File: config.mk
export PLATFORM = ihp-sg13g2
export DESIGN_NAME = hazard_stall_controller_flat
export DESIGN_NICKNAME = d
export VERILOG_FILES = /design/src/rtl/hazard_stall_controller_pkg.sv /design/src/rtl/hazard_stall_controller_if.sv /design/src/rtl/hazard_stall_controller_load_use_detect.sv /design/src/rtl/hazard_stall_controller.sv /design/src/flat_wrapper.sv
export SDC_FILE = /design/constraint.sdc
export NUM_CORES = 1
export LEC_CHECK = 0
export ABC_CLOCK_PERIOD_IN_PS = 1250
export BUFFER_PORTS_ARGS = -buffer_cell sg13g2_buf_2
export CAP_MARGIN = 10
export CELL_PAD_IN_SITES_DETAIL_PLACEMENT = 0
export CELL_PAD_IN_SITES_GLOBAL_PLACEMENT = 1
export CORE_MARGIN = 22
export CORE_UTILIZATION = 37
export CTS_BUF_LIST = sg13g2_buf_4 sg13g2_buf_8
export DETAILED_ROUTE_END_ITERATION = 10
export GPL_TIMING_DRIVEN = 0
export PLACE_DENSITY_LB_ADDON = 0.25
export SKIP_LAST_GASP = 1
export SYNTH_ARGS = -nofsm -noshare
export SYNTH_HDL_FRONTEND = slang
export SYNTH_SLANG_ARGS = --single-unit
File: constraint.sdc
create_clock -name clk -period 1.25 [get_ports clk]
set_input_delay 0.125 -clock clk [delete_from_list [all_inputs] [get_ports clk]]
set_output_delay 0.125 -clock clk [all_outputs]
set_load 0.03 [all_outputs]
File: src/rtl/hazard_stall_controller_pkg.sv
// Shared pipeline constants and FSM encoding for the hazard/stall controller.
package hazard_stall_controller_pkg;

  localparam int unsigned REG_W    = 5;
  localparam int unsigned MD_CNT_W = 4;

  localparam logic [REG_W-1:0] REG_ZERO = 5'd0;

  typedef enum logic {
    RUN     = 1'b0,
    MD_WAIT = 1'b1
  } md_state_e;

endpackage

File: src/rtl/hazard_stall_controller_if.sv
// Hazard bundle between the pipeline datapath (master) and the stall controller (slave).
interface hazard_stall_controller_if
  import hazard_stall_controller_pkg::*;
#(
  parameter int unsigned CNT_W = 16
) ();

  logic             memread_ex;
  logic [REG_W-1:0] rt_ex;
  logic [REG_W-1:0] rs_id;
  logic [REG_W-1:0] rt_id;
  logic             uses_rt_id;
  logic             md_start_id;
  logic             branch_taken_ex;

  logic             pc_write;
  logic             ifid_write;
  logic             idex_bubble;
  logic             ifid_flush;
  logic             md_go;
  logic             md_busy;
  logic             md_abort;
  logic [CNT_W-1:0] stall_cycles;

  modport master (
    output memread_ex, rt_ex, rs_id, rt_id, uses_rt_id, md_start_id, branch_taken_ex,
    input  pc_write, ifid_write, idex_bubble, ifid_flush, md_go, md_busy, md_abort,
           stall_cycles
  );

  modport slave (
    input  memread_ex, rt_ex, rs_id, rt_id, uses_rt_id, md_start_id, branch_taken_ex,
    output pc_write, ifid_write, idex_bubble, ifid_flush, md_go, md_busy, md_abort,
           stall_cycles
  );

endinterface

File: src/rtl/hazard_stall_controller_load_use_detect.sv
// Combinational load-use hazard compare; shared with the forwarding unit.
module load_use_detect
  import hazard_stall_controller_pkg::*;
(
  input  logic             memread_ex,
  input  logic [REG_W-1:0] rt_ex,
  input  logic [REG_W-1:0] rs_id,
  input  logic [REG_W-1:0] rt_id,
  input  logic             uses_rt_id,
  output logic             load_use
);

  // A load into $zero never produces a real dependency.
  always_comb begin
    load_use = memread_ex & (rt_ex != REG_ZERO) &
               ((rt_ex == rs_id) | (uses_rt_id & (rt_ex == rt_id)));
  end

endmodule

File: src/rtl/hazard_stall_controller.sv
// Pipeline stall/flush controller: load-use bubbles, multi-cycle MD stalls,
// branch flush/abort and a saturating stall-cycle performance counter.
module hazard_stall_controller
  import hazard_stall_controller_pkg::*;
#(
  parameter int unsigned MD_LATENCY = 8,
  parameter int unsigned CNT_W      = 16
) (
  input  logic                       clk,
  input  logic                       rst,
  hazard_stall_controller_if.slave   hz
);

  md_state_e             state, state_next;
  logic [MD_CNT_W-1:0]   md_cnt, md_cnt_next;
  logic [CNT_W-1:0]      stall_cnt;
  logic                  load_use;

  logic pc_write, ifid_write, idex_bubble, ifid_flush, md_go, md_busy, md_abort;

  load_use_detect u_load_use_detect (
    .memread_ex (hz.memread_ex),
    .rt_ex      (hz.rt_ex),
    .rs_id      (hz.rs_id),
    .rt_id      (hz.rt_id),
    .uses_rt_id (hz.uses_rt_id),
    .load_use   (load_use)
  );

  always_ff @(posedge clk or posedge rst) begin
    if (rst) begin
      state  <= RUN;
      md_cnt <= '0;
    end else begin
      state  <= state_next;
      md_cnt <= md_cnt_next;
    end
  end

  // Priority: taken branch > MD wait > load-use > MD start.
  always_comb begin
    pc_write    = 1'b1;
    ifid_write  = 1'b1;
    idex_bubble = 1'b0;
    ifid_flush  = 1'b0;
    md_go       = 1'b0;
    md_busy     = 1'b0;
    md_abort    = 1'b0;
    state_next  = state;
    md_cnt_next = md_cnt;

    if (hz.branch_taken_ex) begin
      ifid_flush  = 1'b1;
      idex_bubble = 1'b1;
      if (state == MD_WAIT) begin
        md_abort    = 1'b1;
        md_cnt_next = '0;
        state_next  = RUN;
      end
    end else if (state == MD_WAIT) begin
      pc_write    = 1'b0;
      ifid_write  = 1'b0;
      idex_bubble = 1'b1;
      md_busy     = 1'b1;
      if (md_cnt == '0) begin
        state_next = RUN;
      end else begin
        md_cnt_next = md_cnt - MD_CNT_W'(1);
      end
    end else if (load_use) begin
      pc_write    = 1'b0;
      ifid_write  = 1'b0;
      idex_bubble = 1'b1;
    end else if (hz.md_start_id) begin
      // The go cycle is itself a stall, so the wait covers MD_LATENCY-1 cycles.
      md_go       = 1'b1;
      pc_write    = 1'b0;
      ifid_write  = 1'b0;
      idex_bubble = 1'b1;
      md_cnt_next = MD_CNT_W'(MD_LATENCY - 2);
      state_next  = MD_WAIT;
    end
  end

  // Stall counter saturates at all-ones; flush-only cycles keep pc_write high.
  always_ff @(posedge clk or posedge rst) begin
    if (rst) begin
      stall_cnt <= '0;
    end else if (!pc_write && (stall_cnt != {CNT_W{1'b1}})) begin
      stall_cnt <= stall_cnt + CNT_W'(1);
    end
  end

  assign hz.pc_write     = pc_write;
  assign hz.ifid_write   = ifid_write;
  assign hz.idex_bubble  = idex_bubble;
  assign hz.ifid_flush   = ifid_flush;
  assign hz.md_go        = md_go;
  assign hz.md_busy      = md_busy;
  assign hz.md_abort     = md_abort;
  assign hz.stall_cycles = stall_cnt;

endmodule
File: src/flat_wrapper.sv
// flat-port wrapper written by rule: the top's interface ports become plain ports
module hazard_stall_controller_flat import hazard_stall_controller_pkg::*;
#(
  parameter int unsigned MD_LATENCY = 8,
  parameter int unsigned CNT_W      = 16
)
  (clk, rst, hz_memread_ex, hz_rt_ex, hz_rs_id, hz_rt_id, hz_uses_rt_id, hz_md_start_id, hz_branch_taken_ex, hz_pc_write, hz_ifid_write, hz_idex_bubble, hz_ifid_flush, hz_md_go, hz_md_busy, hz_md_abort, hz_stall_cycles);
  hazard_stall_controller_if #(.CNT_W(CNT_W)) hz_i ();
  input  logic clk;
  input  logic rst;
  input wire logic [$bits(hz_i.memread_ex)-1:0] hz_memread_ex;
  input wire logic [$bits(hz_i.rt_ex)-1:0] hz_rt_ex;
  input wire logic [$bits(hz_i.rs_id)-1:0] hz_rs_id;
  input wire logic [$bits(hz_i.rt_id)-1:0] hz_rt_id;
  input wire logic [$bits(hz_i.uses_rt_id)-1:0] hz_uses_rt_id;
  input wire logic [$bits(hz_i.md_start_id)-1:0] hz_md_start_id;
  input wire logic [$bits(hz_i.branch_taken_ex)-1:0] hz_branch_taken_ex;
  output wire logic [$bits(hz_i.pc_write)-1:0] hz_pc_write;
  output wire logic [$bits(hz_i.ifid_write)-1:0] hz_ifid_write;
  output wire logic [$bits(hz_i.idex_bubble)-1:0] hz_idex_bubble;
  output wire logic [$bits(hz_i.ifid_flush)-1:0] hz_ifid_flush;
  output wire logic [$bits(hz_i.md_go)-1:0] hz_md_go;
  output wire logic [$bits(hz_i.md_busy)-1:0] hz_md_busy;
  output wire logic [$bits(hz_i.md_abort)-1:0] hz_md_abort;
  output wire logic [$bits(hz_i.stall_cycles)-1:0] hz_stall_cycles;
  assign hz_i.memread_ex = hz_memread_ex;
  assign hz_i.rt_ex = hz_rt_ex;
  assign hz_i.rs_id = hz_rs_id;
  assign hz_i.rt_id = hz_rt_id;
  assign hz_i.uses_rt_id = hz_uses_rt_id;
  assign hz_i.md_start_id = hz_md_start_id;
  assign hz_i.branch_taken_ex = hz_branch_taken_ex;
  assign hz_pc_write = hz_i.pc_write;
  assign hz_ifid_write = hz_i.ifid_write;
  assign hz_idex_bubble = hz_i.idex_bubble;
  assign hz_ifid_flush = hz_i.ifid_flush;
  assign hz_md_go = hz_i.md_go;
  assign hz_md_busy = hz_i.md_busy;
  assign hz_md_abort = hz_i.md_abort;
  assign hz_stall_cycles = hz_i.stall_cycles;
  hazard_stall_controller #(.MD_LATENCY(MD_LATENCY), .CNT_W(CNT_W)) u_core (.clk(clk), .rst(rst), .hz(hz_i));
endmodule
---- Word level (Yosys, flattened, before mapping) ----
Index checks and enable logic that the tools add are counted.
storage, ports and cells
  input port bits ......................... 21
  latch bits .............................. 0
  register bits after elaboration ......... 21
  output and inout port bits .............. 23
  ROM bits ................................ 0
  logic and storage cells ................. 45
  memories ................................ 0
  RAM bits ................................ 0
operators by class
  equality and inequality tests ........... 6
  add/subtract/negate cells ............... 2
  divide/modulo/power cells ............... 0
  order comparisons ....................... 0
  shift-type cells ........................ 0
  reductions and logical operators ........ 6
  bitwise gates (word level) .............. 4
  multiply operators ...................... 0
  mux-type cells .......................... 24
operator list
  cell                                                   count
  2-to-1 mux 4 bit                                       6
  2-to-1 mux 1 bit                                       18
  adder 16 x 1 -> 16 bit, second input constant          1
  inequality test 16 bit, second input constant          1
  == test 5 bit                                          2
  nonzero test 5 bit                                     1
  logical NOT 4 bit                                      1
  inequality test 2 x 1 -> 1 bit, second input constant  2
  AND reduction 4 bit                                    1
  subtractor 4 x 1 -> 4 bit, second input constant       1
  AND 1 bit                                              3
  inequality test 3 bit, second input constant           1
  nonzero test 2 bit                                     1
  logical AND 1 bit                                      1
  logical NOT 1 bit                                      1
  OR 1 bit                                               1

---- Depth between registers and ports, before layout ----
Gate-level depths: netlist of the first run.
  depth after elaboration ................. 9
  gate-level depth with buffers ........... 7
  gate-level depth less buffers ........... 6

---- Modules after synthesis ----
From an unflattened synthesis of the first run, not the netlist that was laid out.
second synthesis, totals
  cells, all modules ...................... 138
  area total of the unflattened synthesis .. 2191.8 µm²
by module, submodules not included
  module                   sequential area each (µm²)  area an instance (µm²)  cells each  times used
  hazard_stall_controller  1028.8                      1965.0                  121         1
  load_use_detect          0.0                         226.8                   17          1

---- Least setup slack after synthesis of the first run ----
OpenSTA, ideal clock, no wires.
  kind .................................... input to register
  start point ............................. in hz_rt_ex[4]
  end point ............................... reg u_core.stall_cnt[6], in the netlist u_core.hz.stall_cycles[6]
  buffers on the path ..................... 1
  data arrival time ....................... 1.163 ns
  data required time ...................... 1.124 ns
  library setup time ...................... 0.126 ns
  slack ................................... -0.040 ns
  cell stages on the path ................. 7
  cells stage by stage .................... xor2_1 > nor4_2 > a22oi_1 > a221oi_1 > buf_2 > nand4_1 > xnor2_1
between the ends
  longest elaborated chain between the ends .. 9
  elaborated cells between the ends (all ways) .. 12
  classes of those cells .................. 2 x eq/ne; 3 x mux; 4 x bitwise; 3 x reduce/logical
RTL lines
  item                  line                                           text
  start, declared       flat_wrapper.sv:12                             input wire logic [$bits(hz_i.rt_ex)-1:0] hz_rt_ex;
  == test 5 bit         hazard_stall_controller_load_use_detect.sv:16  ((rt_ex == rs_id) | (uses_rt_id & (rt_ex == rt_id)));
  AND 1 bit             hazard_stall_controller_load_use_detect.sv:16
  OR 1 bit              hazard_stall_controller_load_use_detect.sv:16
  AND 1 bit *           hazard_stall_controller_load_use_detect.sv:15  load_use = memread_ex & (rt_ex != REG_ZERO) &
  2-to-1 mux 1 bit *    hazard_stall_controller.sv:70                  end else if (load_use) begin
  2-to-1 mux 1 bit *    hazard_stall_controller.sv:60                  end else if (state == MD_WAIT) begin
  2-to-1 mux 1 bit *    hazard_stall_controller.sv:52                  if (hz.branch_taken_ex) begin
  logical NOT 1 bit *   hazard_stall_controller.sv:89                  end else if (!pc_write && (stall_cnt != {CNT_W{1'b1}})) begin
  logical AND 1 bit *   hazard_stall_controller.sv:89
  end signal, assigned  hazard_stall_controller.sv:90                  stall_cnt <= stall_cnt + CNT_W'(1);
  end, declared         hazard_stall_controller.sv:16                  logic [CNT_W-1:0] stall_cnt;
Every way passes the cells marked *; elsewhere a longest branch is shown, timed or not.
A chain may end at the register's enable or synchronous reset.

---- Final worst setup path of the first run ----
  start point ............................. reg u_core.stall_cnt[7], in the netlist u_core.hz.stall_cycles[7]
  end point ............................... reg u_core.stall_cnt[14], in the netlist u_core.hz.stall_cycles[14]
between the ends
  longest elaborated chain between the ends .. 2
  elaborated cells between the ends (all ways) .. 3
  classes of those cells .................. 1 x add/sub; 1 x eq/ne; 1 x reduce/logical
RTL lines
  item
  branches (longest 2 deep; another with adder 16 x 1 -> 16 bit)
Parallel ways; which one is timed is not known.

==> run metrics, run 1 <==
Slowest cell on crit path dfrbpq_2; library cells used by synthesis 26; crit path time final 1220 ps; Die Ht 121 um; final hold vios 0; max-fanout violation count 0; Data arrival, critical path 1300 ps; critical path fanouts, max 5; die span in x 121 um; final worst slack 30.3 ps; CP Class reg -> reg; Buffers on Ports 43; Top Metal Used Metal4; via count 1175; clock buffer count from CTS 5; root buf cell buf_4; actual slew at the worst max-slew pin 258 ps; area grow syn2layout 42.3%; crit share post-route 97.6%; max-cap viol count 0; vias per cell 5.41; Power, Total 2.00 mW; Synth top area share 47.5%; Clk network pwr share 15.6%; Metal2 wire length 2990 um; cell taking the most area after synthesis dfrbpq_1; Post-CTS Hold Buffers 0; Final Max Slew Viols 0; Mapped Cells 130; Worst-path clk slew 50 ps; # Taps 0; antenna cells 0; # clock sinks 21; htree depth 2; first-pass GRT wire length 7320 um; global route total overflow 0; pwr dens 647 nW/um2; clock buffer depth 2; Comb power frac 26.6%; Area contributors post-synth dfrbpq_1 (47%), xnor2_1 (8.0%), xor2_1 (7.4%); dpl hpwl 3710 um; Post-DRT Antenna Nets 0; Sw Pwr 0.515 mW; GRT Total Usage 4.68%; Most Frequent Cell on Critical Path nand4_1; Largest stage delay, worst path 200 ps; Worst EP required 1330 ps; vias in the first global route 1172; clock latency at the later pin of the worst-skew pair 190 ps; # placed instances 179; Main synth FF type dfrbpq_1; final net count 237; drt first pass iters 4; unrepaired setup endpoints after global routing true; Area after DPL 2610 um2; sequential share of the synthesized area 47.5%; I/O pins 44; Leak 183 nW; syn nets 151; ratio of cells with drive above 1 in the final layout 33.2%; setup tns final 0 ps; DR iter-0 viols 91; Slew headroom 89.7%; average cell area after synthesis 16.7 um2; CP Launch Type flip-flop; mapped cell area 2170 um2; dpl ws -441 ps; effective utilization at floorplan 37.6%; Yosys reg bits 21; Metal3 WL 1990 um; CTS tree built; antenna violations before repair 0; CP endpoint kind flip-flop; final WL 5040 um; switch share 25.8%; status complete, no violations; final non-filler cell total 217; largest net degree at the start of global routing 9; final instance area 3090 um2; Clock Skew 2.20 ps; wire per inst 23.2 um; drt drc 0; Metal4 WL 54 um; endpoints failing setup 0; Internal 1.48 mW; sequential group share of total power 57.8%; Peak supply drop 5.34 mV; Final GP Congestion 0.505; utilization after layout 53.5%; Yosys warnings 1; row count 20; Min-Delay Path Class in -> reg; Core Box Area 5770 um2; Min Hold Slack 197 ps; crit-path cells nand4_1 -> buf_1 -> nor2_2 -> nand4_1 -> buf_2 -> nor3_2 -> nand4_1 -> nor2b_1; die area 14500 um2; Max Fclk 820 MHz
-- cell type report --
type | instances | area, um2
Inverter | 5 | 27.2
Clock inverter | 3 | 16.3
Sequential cell | 21 | 1050
Buffer | 5 | 39.9
Multi-Input combinational cell | 99 | 1110
Fill cell | 340 | 2680
Timing Repair Buffer | 79 | 773
Clock buffer | 5 | 72.6
-- layout by cell type (no fill, tap or decap), types with 3 or more instances in the layout --
cell	count
nand3_1	4
xnor2_1	12
nor2_1	7
xor2_1	11
dfrbpq_2	12
buf_8	5
dfrbpq_1	9
nand4_1	8
a22oi_1	3
inv_1	8
nor2b_1	4
buf_4	6
o21ai_1	11
and2_1	8
a21oi_1	3
buf_2	42
buf_1	35
nand2_1	8
-- cells by family (layout without fill, tap and decap cells) --
group,after synthesis,count (layout),synth area share (%)
AO/OA/AOI/OAI,20,20,9.20
XOR/XNOR,23,23,15.4
buffers and inverters,10,97,3.01
flip-flops,21,21,47.5
multiplexers,1,1,0.837
AND/OR/NAND/NOR,55,55,24.1
-- Yosys cell counts, types with 2 or more instances --
cell type / instances
a21o_1: 2
a21oi_1: 3
a22oi_1: 3
and2_1: 8
and3_1: 2
buf_1: 4
dfrbpq_1: 21
inv_1: 5
nand2_1: 8
nand2b_1: 2
nand3_1: 4
nand3b_1: 2
nand4_1: 8
nor2_1: 9
nor2b_1: 4
nor3_1: 4
o21ai_1: 11
xnor2_1: 12
xor2_1: 11
-- power groups by stage --
stage	registers [mW]	logic, mW	clock network, mW
4_1_cts	1.16	0.475	0.322
3_3_place_gp	1.17	0.419	0
6_report	1.15	0.530	0.312
3_5_place_dp	1.18	0.427	0
2_1_floorplan	1.25	0.193	0
5_1_grt	1.16	0.578	0.342
-- worst max-delay path: cells and delay by family, from the launching register on --
kind,cells,cell delay (ps)
buffers and inverters,2,230
DFF,1,200
and+or+nand+nor,6,680
-- what timing repair did --
| action | in CTS | in global routing |
|---|---|---|
| pin swaps | 8 | 23 |
| setup buffers | 10 | 20 |
| gates resized for setup | 9 | 18 |
| setup endpoints to repair | 16 | 18 |
-- registers in the layout (all words and copies together), names as in the netlist --
signal,cells
u_core.hz.stall_cycles,16
u_core.md_cnt,4
u_core.state,1
-- per-layer routing --
| layer | vias up | global-route usage (%) |
|---|---|---|
| Metal1 | 640 | - |
| Metal2 | 525 | 12.2 |
| Metal4 | 0 | 0 |
| Metal3 | 10 | 7.16 |
| Metal5 | - | 0 |
-- worst paths after layout --
| check | endpoint | slack [ps] | startpoint | cells past startpoint |
|---|---|---|---|---|
| setup / recovery | u_core.hz.stall_cycles[14] | 30 | u_core.hz.stall_cycles[7] | 8 |
| hold / removal | u_core.state | 200 | hz_md_start_id | 4 |
| setup reg to reg | u_core.hz.stall_cycles[14] | 30 | u_core.hz.stall_cycles[7] | 8 |
| hold reg to reg | u_core.hz.stall_cycles[2] | 290 | u_core.hz.stall_cycles[2] | 1 |
| max in group asynchronous | u_core.md_cnt[1] | 580 | rst | 4 |
| min in group asynchronous | u_core.hz.stall_cycles[7] | 350 | rst | 3 |
Power figures use the tool's default switching activity.
==> inputs of run 2 (changes only) <==
- PLACE_DENSITY: unset -> 0.81
- PLACE_DENSITY_LB_ADDON: 0.25 -> unset
- SETUP_SLACK_MARGIN: unset -> 0.05
==> run 2 against run 1 <==
  * Non-clock buffer count down 8
  * Sequential share of layout area increased by 0.99 points
  * Core utilization decreased by 1.4 points
  * Clock-buffer cell count is the same
  * Combinational power is 4.3% higher
  * Cell count fell by 3.7%
  * First-iteration DRC count unchanged
  * Total power is 0.37% higher
  * Die area unchanged
==> run metrics, run 2 (same netlist as run 1, synthesis figures left out) <==
status complete, no violations (unchanged); clock buffer count from CTS 5 (unchanged); # fillers 338 (was 340); Worst-path clk slew 40 ps (was 50 ps); sequential group share of total power 56.8% (was 57.8%); Core Box Area 5770 um2 (unchanged); switch share 26.1% (was 25.8%); Final Max Slew Viols 0 (unchanged); Multi-input gate area 1100 um2 (was 1110 um2); ratio of cells with drive above 1 in the final layout 34.0% (was 33.2%); hold depth 4 (unchanged); commonest non-fill, non-tap cell in the layout buf_2 (unchanged); Data arrival, critical path 1270 ps (was 1300 ps); CTS tree built (unchanged); gr busiest metal Metal2 (unchanged); clock buffer depth 2 (unchanged); reg-to-reg startpoint u_core.hz.stall_cycles[12] (was u_core.hz.stall_cycles[7]); area grow syn2layout 38.6% (was 42.3%); # placed instances 180 (was 179); drt drc 0 (unchanged); via count 1185 (was 1175); critical path fanouts, max 8 (was 5); Max Fclk 826 MHz (was 820 MHz); hold path start hz_md_start_id (unchanged); crit share post-route 96.8% (was 97.6%); utilization after layout 52.1% (was 53.5%); I/O pins 44 (unchanged); crit path time final 1210 ps (was 1220 ps); vias per cell 5.67 (was 5.41); row count 20 (unchanged); final WL 5170 um (was 5040 um); # clock sinks 21 (unchanged); dpl hpwl 3930 um (was 3710 um); wire per inst 24.7 um (was 23.2 um); Post-CTS Hold Buffers 0 (unchanged); reg2reg setup slack 40 ps (was 30 ps); grt Metal3 use 6.38% (was 7.16%); # Taps 0 (unchanged); Leak 192 nW (was 183 nW); Clk network pwr share 15.6% (about the same); die span in x 121 um (unchanged); max reg flops 16 (unchanged); effective utilization at floorplan 37.6% (unchanged); endpoints failing setup 0 (unchanged); CP Class reg -> reg (unchanged); global route total overflow 0 (unchanged); Sequential Area 1050 um2 (about the same); max-cap viol count 0 (unchanged); CP endpoint kind flip-flop (unchanged); Slew headroom 89.5% (was 89.7%); max-fanout violation count 0 (unchanged); Sw Pwr 0.523 mW (was 0.515 mW); final worst slack 39.6 ps (was 30.3 ps); vias in the first global route 1173 (was 1172); Worst EP required 1310 ps (was 1330 ps); antenna cells 0 (unchanged); final instance area 3000 um2 (was 3090 um2); unrepaired setup endpoints after global routing true (unchanged); htree depth 2 (unchanged); GRT Total Usage 4.98% (was 4.68%); Internal 1.48 mW (about the same); Metal2 GRT Util 14.7% (was 12.2%); Min-Delay Path Class in -> reg (unchanged); Final GP Congestion 0.486 (was 0.505); final hold vios 0 (unchanged); Min-Delay Endpoint u_core.state (unchanged); antenna violations before repair 0 (unchanged); clock latency at the later pin of the worst-skew pair 190 ps (about the same); die area 14500 um2 (unchanged); largest net degree at the start of global routing 9 (unchanged); Reg2Reg Capture Point u_core.hz.stall_cycles[2] (was u_core.hz.stall_cycles[14]); final non-filler cell total 209 (was 217); pwr dens 667 nW/um2 (was 647 nW/um2); Clock Skew 2.29 ps (was 2.20 ps); dpl ws -408 ps (was -441 ps); CP Launch Type flip-flop (unchanged); drt first pass iters 4 (unchanged); Post-DRT Antenna Nets 0 (unchanged); root buf cell buf_4 (unchanged); DR iter-0 viols 91 (unchanged); Peak supply drop 4.14 mV (was 5.34 mV); final net count 229 (was 237); commonest cells after routing, fill and taps aside buf_2 (43), buf_1 (28), dfrbpq_2 (13) (was buf_2 (42), buf_1 (35), xnor2_1 (12), dfrbpq_2 (12)); first-pass GRT wire length 7710 um (was 7320 um); Metal4 Track Usage GR 0% (unchanged); Die Ht 121 um (unchanged); Area after DPL 2630 um2 (was 2610 um2); actual slew at the worst max-slew pin 263 ps (was 258 ps); Buffers on Ports 43 (unchanged); Worst Reg-to-Reg Cells 8 (unchanged); Comb power frac 27.6% (was 26.6%)
==> run 2: power groups by stage <==
| stage | registers [mW] | clock network, mW | logic (mW) |
|---|---|---|---|
| final | 1.14 | 0.313 | 0.553 |
| after global routing | 1.15 | 0.349 | 0.598 |
| after CTS | 1.14 | 0.323 | 0.527 |
| after detailed placement | 1.19 | 0 | 0.432 |
| after global placement | 1.18 | 0 | 0.418 |
| after floorplan | 1.26 | 0 | 0.194 |
==> run 2: worst max-delay path: stages (launching register included) <==
cell,delay [ps]
dfrbpq_2,210
nand4_1,140
nor4_2,160
and2_1,120
a221oi_1,90
buf_2,120
buf_8,80
nand3_1,50
xnor2_1,100
==> run 2: per-layer routing <==
| layer | wire (um) | part of all wire [%] | vias up |
|---|---|---|---|
| Metal2 | 3230 | 62 | 535 |
| Metal4 | 109 | 2.1 | 0 |
| Metal3 | 1830 | 35 | 27 |
| Metal5 | 0 | 0 | - |
| Metal1 | - | - | 623 |
==> run 2: cell type report <==
type                            instances  area share [%]
Timing Repair Buffer                   71            23.1
Clock inverter                          3           0.543
Multi-Input combinational cell         99            36.7
Buffer                                  5            1.33
Inverter                                5           0.906
Clock buffer                            5            2.42
Sequential cell                        21            35.0
==> run 2: through the flow <==
stage	TNS, ps	hold slack (ps)	total power [mW]
final	0	194	2.00
after global routing	-408	199	2.09
after CTS	0	192	1.99
after detailed placement	-3620	278	1.62
after global placement	-1970	276	1.60
after floorplan	-4.23	299	1.45
==> run 2: worst max path at each step <==
stage | startpoint | to | slack (ps) | depth (start not counted)
2_1_floorplan | hz_rt_ex[4] | u_core.hz.stall_cycles[6] | -4 | 7
3_3_place_gp | hz_rt_ex[4] | u_core.hz.stall_cycles[6] | -220 | 8
3_5_place_dp | hz_rt_ex[4] | u_core.hz.stall_cycles[6] | -410 | 9
4_1_cts | u_core.hz.stall_cycles[2] | u_core.hz.stall_cycles[2] | 20 | 8
5_1_grt | u_core.hz.stall_cycles[4] | u_core.hz.stall_cycles[6] | -50 | 8
6_report | u_core.hz.stall_cycles[12] | u_core.hz.stall_cycles[2] | 40 | 8
==> run 2: repair_timing <==
item                       4_1_cts  5_1_grt
setup buffers                   18        4
resized for setup               11        7
setup endpoints to repair       19       18
pin swaps                       18       17
==> inputs of run 3 (changes only) <==
- PLACE_DENSITY: 0.81 -> unset
- PLACE_DENSITY_LB_ADDON: unset -> 0.12
==> run 3 against run 2 <==
  * Non-clock buffer count grew 1
  * Core utilization fell by 1.0 points
  * Critical path type unchanged
  * Sequential cell count unchanged
==> run metrics, run 3 (same netlist as run 1, synthesis figures left out) <==
status complete, no violations (unchanged); hold depth 4 (unchanged); wire per inst 23.5 um (was 24.7 um); antenna cells 0 (unchanged); Post-DRT Antenna Nets 0 (unchanged); commonest cells after routing, fill and taps aside buf_2 (46), buf_1 (29), dfrbpq_1 (13) (was buf_2 (43), buf_1 (28), dfrbpq_2 (13)); root buf cell buf_4 (unchanged); pwr dens 668 nW/um2 (was 667 nW/um2); drt drc 0 (unchanged); antenna violations before repair 0 (unchanged); critical path fanouts, max 2 (was 8); Post-CTS Hold Buffers 0 (unchanged); Clock Skew 4.57 ps (was 2.29 ps); row count 20 (unchanged); dpl ws -440 ps (was -408 ps); clock latency at the later pin of the worst-skew pair 190 ps (about the same); clock buffer count from CTS 5 (unchanged); CP Class reg -> reg (unchanged); unrepaired setup endpoints after global routing true (unchanged); CP endpoint kind flip-flop (unchanged); Final Max Slew Viols 0 (unchanged); final WL 4940 um (was 5170 um); largest net degree at the start of global routing 9 (unchanged); Die Ht 121 um (unchanged); die span in x 121 um (unchanged); drt first pass iters 4 (unchanged); Core Box Area 5770 um2 (unchanged); CTS tree built (unchanged); Worst EP required 1330 ps (was 1310 ps); effective utilization at floorplan 37.6% (unchanged); area grow syn2layout 35.8% (was 38.6%); Max Fclk 804 MHz (was 826 MHz); global route total overflow 0 (unchanged); Leak 189 nW (was 192 nW); endpoints failing setup 0 (unchanged); Peak supply drop 2.40 mV (was 4.14 mV); Min-Delay Path Class in -> reg (unchanged); Reg2Reg Capture Point u_core.hz.stall_cycles[14] (was u_core.hz.stall_cycles[2]); ratio of cells with drive above 1 in the final layout 33.8% (was 34.0%); reg-to-reg startpoint u_core.hz.stall_cycles[2] (was u_core.hz.stall_cycles[12]); dpl hpwl 3680 um (was 3930 um); Metal2 wire length 2810 um (was 3230 um); vias per cell 5.34 (was 5.67); via count 1121 (was 1185); clock buffer depth 2 (unchanged); # placed instances 179 (was 180); vias in the first global route 1210 (was 1173); commonest non-fill, non-tap cell in the layout buf_2 (unchanged); Data arrival, critical path 1320 ps (was 1270 ps); # clock sinks 21 (unchanged); max-fanout violation count 0 (unchanged); setup tns final 0 ps (unchanged); final worst slack 5.96 ps (was 39.6 ps); Min-Delay Endpoint u_core.state (unchanged); DR iter-0 viols 53 (was 91); # Taps 0 (unchanged); Metal4 WL 28 um (was 109 um); Worst Reg-to-Reg Cells 8 (unchanged); GRT Total Usage 4.85% (was 4.98%); crit path time final 1240 ps (was 1210 ps); final net count 230 (was 229); I/O pins 44 (unchanged); htree depth 2 (unchanged); Worst-path clk slew 40 ps (about the same); actual slew at the worst max-slew pin 272 ps (was 263 ps); CP Launch Type flip-flop (unchanged); Slew headroom 89.2% (was 89.5%); first-pass GRT wire length 7610 um (was 7710 um); die area 14500 um2 (unchanged); reg2reg setup slack 6 ps (was 40 ps); crit share post-route 99.5% (was 96.8%); Final GP Congestion 0.533 (was 0.486); Buffers on Ports 43 (unchanged); hold path start hz_md_start_id (unchanged); final non-filler cell total 210 (was 209); Metal3 WL 2100 um (was 1830 um); max-cap viol count 0 (unchanged); final hold vios 0 (unchanged); max reg flops 16 (unchanged)
run 3: stage by stage:
stage	hold WS (ps)	total power [mW]	area, um2	utilization [%]
final	199	1.97	2940	51.0
after global routing	196	2.06	2940	51.0
after CTS	196	1.98	2910	50.4
after detailed placement	279	1.62	2620	45.4
after global placement	273	1.61	2580	44.7
after floorplan	299	1.45	2190	-
run 3: critical path, stage by stage, from the launching register on:
cell      delay, ps
dfrbpq_2        190
nand4_1         170
buf_2           130
nor2_2           70
nand4_1         150
buf_1           110
nor3_2           80
nand4_1         130
nor2b_1         100
run 3: where the power goes:
| part | switching [mW] | internal [mW] | total, mW |
|---|---|---|---|
| Combinational | 0.306 | 0.213 | 0.520 |
| Clock | 0.151 | 0.154 | 0.306 |
| Sequential | 0.0527 | 1.09 | 1.14 |
run 3: worst max path at each step:
stage / startpoint / cells past startpoint / endpoint / slack [ps]
6_report: u_core.hz.stall_cycles[2] / 8 / u_core.hz.stall_cycles[14] / 6
5_1_grt: u_core.hz.stall_cycles[2] / 9 / u_core.hz.stall_cycles[9] / -80
4_1_cts: u_core.hz.stall_cycles[4] / 9 / u_core.hz.stall_cycles[6] / 10
3_5_place_dp: hz_rt_ex[4] / 9 / u_core.hz.stall_cycles[6] / -440
3_3_place_gp: hz_rt_ex[4] / 8 / u_core.hz.stall_cycles[6] / -300
2_1_floorplan: hz_rt_ex[4] / 7 / u_core.hz.stall_cycles[6] / -4
run 3: area by class of cell:
type | instances | area, um2
repair buffers | 72 | 626
plain buffers | 5 | 39.9
flip-flops and latches | 21 | 1040
clock buffers | 5 | 72.6
fillers | 356 | 2830
clock inverters | 3 | 16.3
multi-input cells | 99 | 1120
inverters | 5 | 27.2
run 3: what timing repair did:
| item | CTS | global route |
|---|---|---|
| resized for setup | 9 | 5 |
| setup buffers | 21 | 2 |
| endpoints found under the setup margin | 19 | 20 |
| pin swaps | 13 | 7 |
run 3: metal layers:
layer   vias to the layer above  share of wire (%)  GRT usage (%)
Metal5                        -                  0              0
Metal4                        0               0.57              0
Metal3                       13                 43           7.56
Metal2                      478                 57           12.5
Metal1                      630                  -              -
